File: src/rtl/bus_source_sequencer_pkg.sv
// Shared definitions for the common-bus source sequencer: source indices,
// FSM state encoding and default widths.
package bus_source_sequencer_pkg;

  localparam int DEF_BITS      = 16;
  localparam int DEF_ADDR_BITS = 12;

  localparam int SRC_ZERO = 0;
  localparam int SRC_AR   = 1;
  localparam int SRC_PC   = 2;
  localparam int SRC_DR   = 3;
  localparam int SRC_AC   = 4;
  localparam int SRC_IR   = 5;
  localparam int SRC_TR   = 6;
  localparam int SRC_MEM  = 7;

  typedef enum logic [0:0] {
    ST_IDLE     = 1'b0,
    ST_WAIT_MEM = 1'b1
  } state_t;

endpackage

File: src/rtl/bus_src_extract.sv
// Combinational source selector: picks source `sel` from the flattened source
// vector, zero-extending narrow (address-class) sources to the full bus width.
module bus_src_extract
  import bus_source_sequencer_pkg::*;
#(
  parameter int          BITS      = DEF_BITS,
  parameter int          ADDR_BITS = DEF_ADDR_BITS,
  parameter int          NSRC      = 8,
  parameter int          SEL_W     = 3,
  parameter logic [31:0] NARROW    = 32'h06
) (
  input  logic [SEL_W-1:0]     sel,
  input  logic [NSRC*BITS-1:0] src_data,
  output logic [BITS-1:0]      value
);

  // Source 0 and out-of-range selects fall through to the zero default.
  always_comb begin
    value = '0;
    for (int i = 1; i < NSRC; i++) begin
      if (sel == SEL_W'(i)) begin
        value = NARROW[i] ? BITS'(src_data[i*BITS +: ADDR_BITS])
                          : src_data[i*BITS +: BITS];
      end
    end
  end

  // Source 0 and the upper bits of narrow sources are deliberately ignored.
  logic unused_src_bits;
  assign unused_src_bits = ^src_data;

endmodule

File: src/rtl/bus_source_sequencer.sv
// Registered common-bus source sequencer with request handshake, wait-stated
// memory source, illegal-select error and memory read timeout.
module bus_source_sequencer
  import bus_source_sequencer_pkg::*;
#(
  parameter int          BITS      = DEF_BITS,
  parameter int          ADDR_BITS = DEF_ADDR_BITS,
  parameter int          NSRC      = 8,
  parameter int          SEL_W     = 3,
  parameter logic [31:0] NARROW    = 32'h06,
  parameter int          MEM_SRC   = SRC_MEM,
  parameter int          TIMEOUT   = 15
) (
  input  logic                 clk,
  input  logic                 rst,
  input  logic                 req_valid,
  input  logic [SEL_W-1:0]     req_sel,
  output logic                 req_ready,
  input  logic [NSRC*BITS-1:0] src_data,
  output logic                 mem_rd_req,
  input  logic                 mem_rd_ack,
  output logic [BITS-1:0]      bus,
  output logic                 bus_valid,
  output logic [SEL_W-1:0]     bus_src,
  output logic                 bus_err
);

  state_t           state, state_nxt;
  logic [7:0]       cnt, cnt_nxt;
  logic [BITS-1:0]  bus_nxt;
  logic [SEL_W-1:0] bus_src_nxt;
  logic             bus_valid_nxt, bus_err_nxt, mem_rd_req_nxt;
  logic [SEL_W-1:0] ext_sel;
  logic [BITS-1:0]  ext_value;
  logic             accept;

  assign req_ready = (state == ST_IDLE);
  assign accept    = req_valid & req_ready;

  // While waiting on memory the extractor is steered to the memory source.
  assign ext_sel = (state == ST_WAIT_MEM) ? SEL_W'(MEM_SRC) : req_sel;

  bus_src_extract #(
    .BITS      (BITS),
    .ADDR_BITS (ADDR_BITS),
    .NSRC      (NSRC),
    .SEL_W     (SEL_W),
    .NARROW    (NARROW)
  ) u_extract (
    .sel      (ext_sel),
    .src_data (src_data),
    .value    (ext_value)
  );

  always_comb begin
    state_nxt      = state;
    cnt_nxt        = cnt;
    bus_nxt        = bus;
    bus_src_nxt    = bus_src;
    bus_valid_nxt  = 1'b0;
    bus_err_nxt    = 1'b0;
    mem_rd_req_nxt = mem_rd_req;
    unique case (state)
      ST_IDLE: begin
        if (accept) begin
          if (int'(req_sel) >= NSRC) begin
            bus_err_nxt = 1'b1;
          end else if (req_sel == SEL_W'(MEM_SRC)) begin
            mem_rd_req_nxt = 1'b1;
            cnt_nxt        = '0;
            state_nxt      = ST_WAIT_MEM;
          end else begin
            bus_nxt       = ext_value;
            bus_src_nxt   = req_sel;
            bus_valid_nxt = 1'b1;
          end
        end
      end
      ST_WAIT_MEM: begin
        // An ack on the timeout-boundary cycle still completes the read.
        if (mem_rd_ack) begin
          bus_nxt        = ext_value;
          bus_src_nxt    = SEL_W'(MEM_SRC);
          bus_valid_nxt  = 1'b1;
          mem_rd_req_nxt = 1'b0;
          state_nxt      = ST_IDLE;
        end else if (cnt == 8'(TIMEOUT - 1)) begin
          bus_err_nxt    = 1'b1;
          mem_rd_req_nxt = 1'b0;
          state_nxt      = ST_IDLE;
        end else begin
          cnt_nxt = cnt + 8'd1;
        end
      end
      default: state_nxt = ST_IDLE;
    endcase
  end

  always_ff @(posedge clk or posedge rst) begin
    if (rst) begin
      state      <= ST_IDLE;
      cnt        <= '0;
      bus        <= '0;
      bus_src    <= '0;
      bus_valid  <= 1'b0;
      bus_err    <= 1'b0;
      mem_rd_req <= 1'b0;
    end else begin
      state      <= state_nxt;
      cnt        <= cnt_nxt;
      bus        <= bus_nxt;
      bus_src    <= bus_src_nxt;
      bus_valid  <= bus_valid_nxt;
      bus_err    <= bus_err_nxt;
      mem_rd_req <= mem_rd_req_nxt;
    end
  end

endmodule
File: config.mk
export PLATFORM = ihp-sg13g2
export DESIGN_NAME = bus_source_sequencer
export DESIGN_NICKNAME = d
export VERILOG_FILES = /design/src/rtl/bus_source_sequencer_pkg.sv /design/src/rtl/bus_src_extract.sv /design/src/rtl/bus_source_sequencer.sv
export SDC_FILE = /design/constraint.sdc
export NUM_CORES = 1
export LEC_CHECK = 0
export BUFFER_PORTS_ARGS = -buffer_cell sg13g2_buf_2
export CORE_ASPECT_RATIO = 0.8
export CORE_MARGIN = 25
export CORE_UTILIZATION = 45
export DETAILED_ROUTE_END_ITERATION = 10
export PLACE_DENSITY = 0.82
export RECOVER_POWER = 25
export SYNTH_ARGS = -nofsm -noshare
export SYNTH_HDL_FRONTEND = slang
export SYNTH_SLANG_ARGS = --single-unit
File: constraint.sdc
create_clock -name clk -period 1.05 [get_ports clk]
set_input_delay 0.105 -clock clk [delete_from_list [all_inputs] [get_ports clk]]
set_output_delay 0.105 -clock clk [all_outputs]
set_load 0.05 [all_outputs]
# After elaboration in Yosys (flattened, before gate mapping)
# Cells that the tools add are included.
[word_totals] regBits=31 in_bits=135 output_inout_bits=23 wordCells=67
[classes] addsub=1 n_eq_ne=16 muxes=38 bitwise=2 reduce_logical=3
[ops] op="16-bit 2-to-1 mux" n=8
[ops] op="8-bit 2-to-1 mux" n=4
[ops] op="16-bit one-hot mux with 2 select lines" n=1
[ops] op="12-bit 2-to-1 mux" n=2
[ops] op="8-bit one-hot mux with 2 select lines" n=1
[ops] op="3-bit equality test, second input constant" n=5
[ops] op="1-bit 2-to-1 mux" n=14
[ops] op="3-bit 2-to-1 mux" n=4
[ops] op="8-bit by 1-bit adder with 8-bit output, second input constant" n=1
[ops] op="8-bit by 4-bit equality test with 1-bit output, second input constant" n=1
[ops] op="2-bit != test, second input constant" n=4
[ops] op="3-bit by 2-bit equality test with 1-bit output, second input constant" n=2
[ops] op="1-bit one-hot mux with 2 select lines" n=3
[ops] op="3-bit one-hot mux with 2 select lines" n=1
[ops] op="3-bit AND reduction" n=2
[ops] op="2-bit by 1-bit != test with 1-bit output, second input constant" n=2
[ops] op="4-bit AND reduction" n=1
[ops] op="3-bit by 1-bit equality test with 1-bit output, second input constant" n=1
[ops] op="3-bit by 2-bit != test with 1-bit output, second input constant" n=1
[ops] op="1-bit AND" n=1
[ops] op="1-bit inverter" n=1

# Logic depth before layout (Yosys ltp)
# Gate-level depths: netlist of the first run.
[depth] depth_word=12 ltp_mapped=9 mapped_depth_nobuf=5

# Hierarchy
# A second synthesis of the first run with hierarchy kept.
[hier_totals] hier_cells=223 area_unflattened_um2=3983.7
[by_module_without_submodules] mod="bus_source_sequencer" instances=1 cells_each=107 area_per_inst_um2=2396.8 seq_area_each_um2=1518.7
[by_module_without_submodules] mod="bus_src_extract" instances=1 cells_each=116 area_per_inst_um2=1586.9 seq_area_each_um2=0.0

# Least setup slack after synthesis of the first run
# OpenSTA, ideal clock, no wires.
[synth_timing] path_kind="register -> register" from="reg state" to="reg cnt[3]" setup_time_ps=121 arrival_time_ps=872 t_required_ps=929 setup_slack_ps=56 stages_incl_launch_ff=7 n_path_buf=1 synth_period_minus_slack_ps=994 cell_sequence="dfrbpq_1 buf_4 inv_1 nor2_1 nand4_1 xor2_1 nor2_1"
[synth_via] elab_chain_len=4 word_cells_on_any_way=8 classes_between="eq/ne (4); mux (1); bitwise (2); reduce/logical (1)"
[synth_rtl] item="start, declared" line_no="bus_source_sequencer.sv:28" source="state_t state, state_nxt;"
[synth_rtl] item="start signal, assigned" line_no="bus_source_sequencer.sv:109" source="state <= state_nxt;"
[synth_rtl] item="1-bit inverter *"
[synth_rtl] item="named net req_ready" line_no="bus_source_sequencer.sv:18" source="output logic req_ready,"
[synth_rtl] item="1-bit AND" line_no="bus_source_sequencer.sv:38" source="assign accept = req_valid & req_ready;"
[synth_rtl] item="2-bit by 1-bit != test with 1-bit output (no source line)"
[synth_rtl] item="4-bit AND reduction (no source line)"
[synth_rtl] item="end signal, assigned" line_no="bus_source_sequencer.sv:110" source="cnt <= cnt_nxt;"
[synth_rtl] item="end, declared" line_no="bus_source_sequencer.sv:29" source="logic [7:0] cnt, cnt_nxt;"
# The timed path passes the listed nets; every way through them passes the cells marked *.
# A chain may end at the register's enable or synchronous reset.

# Worst setup path in the final report of the first run
[layout_timing] from="reg cnt[1]" to="reg cnt[0]"
[layout_via] elab_chain_len=3
[layout_rtl] item="8-bit by 4-bit equality test with 1-bit output" line_no="bus_source_sequencer.sv:87" source="end else if (cnt == 8'(TIMEOUT - 1)) begin"
[layout_rtl] item="2-bit != test (no source line)"
[layout_rtl] item="4-bit AND reduction (no source line)"
# Every way passes these cells.

==> out/metrics.cfg, run 1 <==
[outcome]
outcome = complete, no violations

[sta]
drv_slew = 0
finClkSkew_ns = 0.00497
rsz0062_at_grt = true
fmax_mhz = 997
whs_ns = 0.0449
setup_ws_ns = 0.0471
period_minus_slack_ns = 1.00
hold_viol_final = 0
drv_fanout = 0
setup_viol = 0
slew_headroom_pct = 90.0
worst_pin_slew_ns = 0.252
finalCritPeriodShare_pct = 95.5

[clocking]
cts_sinks = 31
clk_latency_ns = 0.22
cts_htree_levels = 3
clock-root-buffer = buf_4
cts_tree = done
ctsLongestPathBuffers = 2
cts.hold.buffers_added = 0
clk_pin_slew_worst_paths_ns = 0.04
cts_buffers = 9

[pwr]
seqPwrFrac_pct = 53.9
p_leak_nw = 209
ir_drop_mv = 6.73
pwr-share-comb_pct = 28.7
swShare_pct = 28.0
p_sw_uw = 986
clockPowerShare_pct = 17.4
p_int_mw = 2.54
p_per_area_nw_per_um2 = 650

[drt]
vias = 2593
drt-vias-per-instance = 6.02
drc = 0
antenna_left = 0
wire_per_inst_um = 30.4
first_pass_iters = 4
dr.first_iter.drc_count = 147
wl_um = 13100

[grt]
grt_pass1_wl_um = 18700
grt_overflow_total = 0
antenna_found_initial = 0
grt_max_degree = 9
grt_use_total_pct = 8.43
grt_pass1_vias = 2646

[setup_path]
slowest_stage = dfrbpq_1
end_kind = flip-flop
setup.worst_path.end = cnt[0]
r2r-start = cnt[1]
path_cells = nand3_1 > nor3_2 > nor2b_1 > nor3_1 > a21o_1
cp_max_fo = 4
worst-path-buf-inv = 0
cp.required_ns = 1.16
cp_top_family = simple AND/OR/NAND/NOR gates
critPathKind = flip-flop to flip-flop
reg2reg_to = cnt[0]
cp_slowest_stage_delay_ns = 0.22
cp.depth = 5
worstSetupStartpointType = flip-flop
worstPathArrival_ns = 1.11
worst-r2r-cell-count = 5
r2r_slack_ns = 0.05
crit_start = cnt[1]

[floorplan]
fp.dieW_um = 154
die_h_um = 133
taps = 0
initial_core_util_pct = 47.5
dieArea_um2 = 20500
rows = 21
io_pins = 158
placeableCoreArea_um2 = 8190

[finish]
area_delta_synth_final_pct = 39.3
antennaDiodeCount = 0
fillers = 416
final_layout_size_suffix_gt1_share_pct = 39.0
final_nets = 567

[logic_synthesis]
synth_mux_area_share_pct = 5.60
synth-simple-area-share_pct = 16.1
synth.distinct_cells = 29
synth_compound_area_share_pct = 24.8
synth-seq-cells = 31
synthCells = 258
synthTopCellsByArea = dfrbpq_1 (39%), a22oi_1 (11%), a221oi_1 (6.0%)
syn_nets = 393
seq_area_frac_synth_pct = 39.0
synth_comb_area_leader = compound AO/OA/AOI/OAI gates
yosysTopAreaCellShare_pct = 39.0
synth_area_um2 = 3890
synth_area_leader_cell = dfrbpq_1
synth_xor_area_share_pct = 2.61
synth_area_per_cell_um2 = 15.1
synth_warnings = 1

[flow_run]
cap_violations = 0

[placement]
place_ws_ns = -0.0298
hpwl_um = 11000
gp_congestion = 0.626
port_buffers = 133

[min_path]
worstHoldStart = req_valid
min_path_type = input port to flip-flop

[timing repair]
item	CTS	global route
endpoints found under the setup margin	3	22
setup buffers	0	6
pin swaps	0	4
endpoints found under the hold margin	0	0
resized for setup	2	5
[Yosys cell counts]
cell and instances:
a21o_1 3, a21oi_1 18, a21oi_2 1, a221oi_1 16, a22oi_1 40, and2_1 12
and3_1 7, buf_1 2, buf_2 5, buf_4 4, buf_8 6, dfrbpq_1 31
inv_1 36, inv_2 1, mux2_1 12, nand2_1 4, nand3_1 10, nand3b_1 1
nand4_1 1, nor2_1 14, nor2b_1 6, nor2b_2 2, nor3_1 7, nor3_2 1
o21ai_1 9, or2_1 1, or4_1 1, xnor2_1 2, xor2_1 5
[metal layers]
layer   up-vias  share of wire [%]  track usage, %  wire length (um)
Metal1     1307                  -               -                 -
Metal5        -                  0               0                 0
Metal3      103                 49            14.7              6350
Metal4        0                4.7           0.268               612
Metal2     1183                 47            19.3              6120
[metrics by stage]
| stage | area, um2 | std cells | total power, mW | util (%) | setup TNS [ns] |
|---|---|---|---|---|---|
| 3_3_place_gp | 5220 | 415 | 2.87 | 63.7 | 0 |
| 4_1_cts | 5360 | 425 | 3.51 | 65.4 | 0 |
| 5_1_grt | 5420 | 431 | 3.67 | 66.2 | -0.324 |
| 2_1_floorplan | 3890 | 258 | 2.52 | - | 0 |
| 3_5_place_dp | 5220 | 415 | 2.90 | 63.7 | -0.0908 |
| 6_report | 5420 | 431 | 3.52 | 66.2 | 0 |
[worst min-delay path by stage]
stage	endpoint	slack, ns	depth (start not counted)
2_1_floorplan	bus_src[2]	0.17	1
3_3_place_gp	bus_src[2]	0.27	2
3_5_place_dp	bus_src[2]	0.27	2
4_1_cts	bus_src[2]	0.03	2
5_1_grt	bus_src[2]	0.03	2
6_report	bus_src[2]	0.04	2
[flip-flops by register name, indices dropped and copies added (netlist names)]
register / flops
cnt: 8
bus_src: 3
bus_err: 1
bus: 16
state: 1
bus_valid: 1
mem_rd_req: 1
[cells in the final DEF, fill, tap and decap left out, types with 7 or more instances in the layout]
cell type	instances
buf_2	145
nand3_1	10
a22oi_1	40
inv_1	37
o21ai_1	9
and3_1	7
a221oi_1	16
nor2_1	14
dfrbpq_1	30
buf_1	30
and2_1	12
mux2_1	12
a21oi_1	18
buf_4	11
[cell type report]
cell class / count / area [um2] / area share (%)
repair buffers: 180 / 1630 / 30.1
inverters: 37 / 203 / 3.75
multi-input cells: 173 / 1930 / 35.6
clock buffers: 9 / 131 / 2.41
flip-flops and latches: 31 / 1520 / 28.1
clock inverters: 1 / 5.44 / 0.100
[power by group through the flow]
stage               Clock (mW)  Combinational (mW)  Sequential, mW
floorplan                    0               0.364            2.15
global placement             0               0.963            1.91
detailed placement           0               0.990            1.91
CTS                      0.623               0.991            1.90
global route             0.675                1.08            1.92
finish                   0.612                1.01            1.90
[logic make-up (layout without fill, tap and decap cells)]
kind of cell    after synthesis  count (layout)
compound gates               87              87
buf+inv                      54             227
xor+xnor                      7               7
flops                        31              31
simple gates                 67              67
mux                          12              12
[worst register-to-register path, delay by kind of cell, from the launching register on]
kind               cells  stage delay (ns)
DFF                    1             0.22
and+or+nand+nor        4             0.57
AOI/OAI and AO/OA      1             0.10
Note: power is estimated with default switching activity, not from simulation.
==> run 2, diff against run 1 <==
==> constraint.sdc (replaced) <==
create_clock -name clk -period 1.08 [get_ports clk]
set_input_delay 0.108 -clock clk [delete_from_list [all_inputs] [get_ports clk]]
set_output_delay 0.108 -clock clk [all_outputs]
set_load 0.05 [all_outputs]
==> run 2 against run 1 <==
Clock skew is 0.0013 ns lower. Critical path depth is 2 higher. Largest cell class unchanged. Via count is 3.3% lower. Utilization is 0.11 points lower.
==> out/metrics.cfg, run 2 (synthesis results as in run 1) <==
[grt]
grt_overflow_total = 0
antenna_found_initial = 0
grt_pass1_vias = 2612
grt_max_degree = 9
grt_use_total_pct = 8.15
grt_pass1_wl_um = 18000

[placement]
gp_congestion = 0.621
port_buffers = 133
place_ws_ns = -0.0101
dp_cells = 418
hpwl_um = 10900

[sta]
hold_viol_final = 0
fmax_mhz = 978
worst_pin_slew_ns = 0.227
drv_fanout = 0
drv_slew = 0
period_minus_slack_ns = 1.02
rsz0062_at_grt = true
slew_headroom_pct = 91.0
finClkSkew_ns = 0.00363
finalCritPeriodShare_pct = 94.7
setup_ws_ns = 0.0577
setup_viol = 0

[pwr]
swShare_pct = 27.2
p_int_mw = 2.47
pwr-share-comb_pct = 28.7
p_sw_uw = 922
fin_total_pwr_mw = 3.39
clockPowerShare_pct = 16.8
p_per_area_nw_per_um2 = 627
seqPwrFrac_pct = 54.5
ir_drop_mv = 11.8
p_leak_nw = 205

[finish]
utilization_pct = 66.0
fin_cells = 428
antennaDiodeCount = 0
area_delta_synth_final_pct = 39.0
final_layout_size_suffix_gt1_share_pct = 38.3
reg_top3 = bus (16), cnt (8), bus_src (3)
final_nets = 564
final_common_cell = buf_2
largest_reg_flops = 16
fillers = 443
largest-register = bus
layout_common_cells = buf_2 (141), a22oi_1 (40), inv_1 (37)

[drt]
antenna_left = 0
drt-vias-per-instance = 5.86
metal3_length_um = 6240
first_pass_iters = 4
metal4_length_um = 603
dr.first_iter.drc_count = 135
vias = 2507
wl_um = 12500
metal2_length_um = 5630
wire_per_inst_um = 29.2
drc = 0

[flow_run]
cap_violations = 0

[clocking]
clock-root-buffer = buf_4
cts_buffers = 9
cts_htree_levels = 3
clk_latency_ns = 0.22
ctsLongestPathBuffers = 2
cts_tree = done
clk_pin_slew_worst_paths_ns = 0.04
cts_sinks = 31
cts.hold.buffers_added = 0
cts_setup_buffers = 0

[floorplan]
rows = 21
dieArea_um2 = 20500
io_pins = 158
die_h_um = 133
taps = 0
initial_core_util_pct = 47.5
fp.dieW_um = 154
placeableCoreArea_um2 = 8190

[min_path]
hold-path-cell-count = 2
holdPathEnd = bus_src[2]
min_path_type = input port to flip-flop
worstHoldStart = req_valid

[outcome]
outcome = complete, no violations

[setup_path]
cp.required_ns = 1.17
r2r-start = state
r2r_slack_ns = 0.06
worstPathArrival_ns = 1.11
worstSetupStartpointType = flip-flop
reg2reg_to = bus[12]
end_kind = flip-flop
cp_max_fo = 7
worst-r2r-cell-count = 7
critPathKind = flip-flop to flip-flop

## run 2: worst max-delay path by stage
stage               start      end  slack [ns]  cells after the start
2_1_floorplan       state   cnt[3]        0.09                      6
3_3_place_gp        state   bus[4]        0.02                      6
3_5_place_dp   req_sel[1]  bus[12]       -0.01                      8
4_1_cts             state  bus[12]        0.03                      5
5_1_grt            cnt[1]   cnt[0]      -0.009                      5
6_report            state  bus[12]        0.06                      7
## run 2: what timing repair did
action                                  in CTS  in global routing
gates cloned                                 0                  0
pin swaps                                    1                  1
resized for setup                            1                  3
endpoints found under the setup margin       4                 10
## run 2: power groups by stage
stage	Clock [mW]	Combinational, mW	Sequential (mW)
after floorplan	0	0.354	2.09
after global placement	0	0.949	1.86
after detailed placement	0	0.974	1.86
after CTS	0.580	0.972	1.85
after global routing	0.629	1.05	1.86
final	0.570	0.973	1.85
## run 2: critical path: stages, from the launching register on
cell	delay (ns)
dfrbpq_2	0.23
buf_8	0.10
a21oi_2	0.03
a22oi_1	0.14
buf_8	0.12
buf_1	0.12
inv_1	0.07
a21oi_1	0.08
## run 2: layout make-up
| class | count | area [um2] | area share [%] |
|---|---|---|---|
| multi-input combinational | 173 | 1910 | 35.4 |
| timing repair buffer | 177 | 1640 | 30.2 |
| sequential | 31 | 1520 | 28.1 |
| inverter | 37 | 203 | 3.76 |
| clock buffer | 9 | 131 | 2.41 |
| clock inverter | 1 | 5.44 | 0.101 |
## run 2: metrics by stage
stage | TNS [ns] | cell area, um2 | hold slack, ns
detailed placement | -0.0101 | 5270 | 0.267
floorplan | 0 | 3890 | 0.177
finish | 0 | 5410 | 0.0447
CTS | 0 | 5400 | 0.0319
global route | -0.0216 | 5410 | 0.0325
global placement | 0 | 5260 | 0.265
## run 2: per-layer routing
| metal | vias up | part of all wire [%] | track usage (%) |
|---|---|---|---|
| Metal2 | 1120 | 45 | 18.6 |
| Metal5 | - | 0.11 | 0 |
| Metal3 | 87 | 50 | 14.2 |
| Metal4 | 3 | 4.8 | 0.291 |
| Metal1 | 1297 | - | - |
==> run 3, diff against run 2 <==
--- a/config.mk
+++ b/config.mk
@@ -6,10 +6,11 @@
 export NUM_CORES = 1
 export LEC_CHECK = 0
 export BUFFER_PORTS_ARGS = -buffer_cell sg13g2_buf_2
-export CORE_ASPECT_RATIO = 0.8
+export CORE_ASPECT_RATIO = 0.75
 export CORE_MARGIN = 25
 export CORE_UTILIZATION = 45
 export DETAILED_ROUTE_END_ITERATION = 10
+export MAX_ROUTING_LAYER = Metal4
 export PLACE_DENSITY = 0.82
 export RECOVER_POWER = 25
 export SYNTH_ARGS = -nofsm -noshare
==> run 3 against run 2 <==
Register-to-register slack about the same. Clock power up 3%. Largest cell class unchanged. Flip-flop and latch count unchanged. Sequential share of layout area down 0.13 points. Worst setup slack better by 0.0026 ns. Largest power group unchanged. Cell area up 0.47%. First-iteration DRC count up 21%. Combinational power up 2%. Die area up 0.19%. Clock skew about the same. Sequential power about the same.
==> out/metrics.cfg, run 3 (synthesis results as in run 1) <==
[outcome]
outcome = complete, no violations

[setup_path]
cp_max_fo = 4
path_cells = nand3_1 > nor3_2 > nor2b_1 > nor3_1 > a21o_1
worstPathArrival_ns = 1.13
worstSetupStartpointType = flip-flop
cp.required_ns = 1.19
cp_slowest_stage_delay_ns = 0.23
worst-path-buf-inv = 0
slowest_stage = dfrbpq_1
cp_top_family = simple AND/OR/NAND/NOR gates
end_kind = flip-flop
critPathKind = flip-flop to flip-flop

[floorplan]
io_pins = 158
taps = 0
dieArea_um2 = 20500
die_h_um = 131
initial_core_util_pct = 48.3
fp.dieW_um = 157
rows = 20
placeableCoreArea_um2 = 8060

[pwr]
p_leak_nw = 203
ir_drop_mv = 13.1
p_per_area_nw_per_um2 = 631
pwr-share-comb_pct = 29.0
clockPowerShare_pct = 17.1
p_sw_uw = 953
fin_total_pwr_mw = 3.43
swShare_pct = 27.8
seqPwrFrac_pct = 53.9
p_int_mw = 2.48

[min_path]
min_path_type = input port to flip-flop

[finish]
antennaDiodeCount = 0
final_common_cell = buf_2
area_delta_synth_final_pct = 39.7
largest_reg_flops = 16
final_layout_size_suffix_gt1_share_pct = 40.9
reg_top3 = bus (16), cnt (8), bus_src (3)
finalInstanceArea_um2 = 5440
ff_latch_area_um2 = 1520
multi_input_comb_area_um2 = 1940
largest-register = bus
fillers = 409
layout_common_cells = buf_2 (146), a22oi_1 (40), inv_1 (37)
final_nets = 561

[placement]
port_buffers = 133
gp_congestion = 0.745
hpwl_um = 11400
dpl-instance-area_um2 = 5260

[drt]
dr.first_iter.drc_count = 164
drc = 0
first_pass_iters = 4
vias = 2549
drt-vias-per-instance = 6.00
antenna_left = 0
wire_per_inst_um = 31.4
wl_um = 13300

[clocking]
clk_pin_slew_worst_paths_ns = 0.04
clock-root-buffer = buf_4
cts_tree = done
clk_latency_ns = 0.23
cts_sinks = 31
cts_htree_levels = 3
ctsLongestPathBuffers = 2
cts.hold.buffers_added = 0
cts_buffers = 9

[sta]
slew_headroom_pct = 91.1
drv_slew = 0
finalCritPeriodShare_pct = 94.4
worst_pin_slew_ns = 0.224
finClkSkew_ns = 0.00350
drv_fanout = 0
setup_viol = 0
fin_tns_setup_ns = 0
fmax_mhz = 981
period_minus_slack_ns = 1.02
hold_viol_final = 0

[grt]
grt_use_metal3_pct = 13.6
grt_use_total_pct = 11.8
grt_pass1_wl_um = 18900
use_metal2_pct = 21.2
top_usage_layer = Metal2
grt_pass1_vias = 2678
grt_overflow_total = 0
grt_max_degree = 9
use_metal4_pct = 0.130
antenna_found_initial = 0

[flow_run]
cap_violations = 0

## run 3: what timing repair did
action,CTS,global route
endpoints found under the setup margin,0,11
setup buffers,0,1
gates resized for setup,0,10
hold endpoints to repair,0,0
## run 3: path summary, 6_finish.rpt
path / depth (start not counted) / slack (ns) / from / end
worst max register to register: 5 / 0.06 / cnt[1] / cnt[0]
worst min-delay path: 2 / 0.05 / req_valid / bus_src[2]
min in group asynchronous: 2 / 0.24 / rst / bus[15]
worst min register to register: 2 / 0.30 / bus[6] / bus[6]
max in group asynchronous: 3 / 0.55 / rst / bus[1]
worst max-delay path: 5 / 0.06 / cnt[1] / cnt[0]
## run 3: per-layer routing
metal / wire length, um / share of wire [%]
Metal3: 5890 / 44
Metal2: 7020 / 53
Metal5: 0 / 0
Metal4: 435 / 3.3
## run 3: cell type report
class | count | area share (%)
Clock buffer | 9 | 2.40
Clock inverter | 1 | 0.100
Inverter | 37 | 3.74
Multi-Input combinational cell | 173 | 35.6
Sequential cell | 31 | 28.0
Timing Repair Buffer | 174 | 30.2
## run 3: through the flow
stage | worst slack (ns) | hold slack (ns) | util (%) | cells
detailed placement | -0.00489 | 0.281 | 65.3 | 414
finish | 0.0604 | 0.0502 | 67.5 | 425
floorplan | 0.0861 | 0.177 | - | 258
CTS | 0.0151 | 0.0400 | 67.0 | 424
global route | -0.00915 | 0.0322 | 67.5 | 425
global placement | 0.0544 | 0.269 | 65.3 | 414
## run 3: power by group through the flow
stage	registers, mW	logic (mW)	clock network [mW]
after floorplan	2.09	0.354	0
after CTS	1.85	0.990	0.596
after global placement	1.85	0.959	0
after detailed placement	1.86	0.985	0
after global routing	1.86	1.06	0.643
final	1.85	0.993	0.586
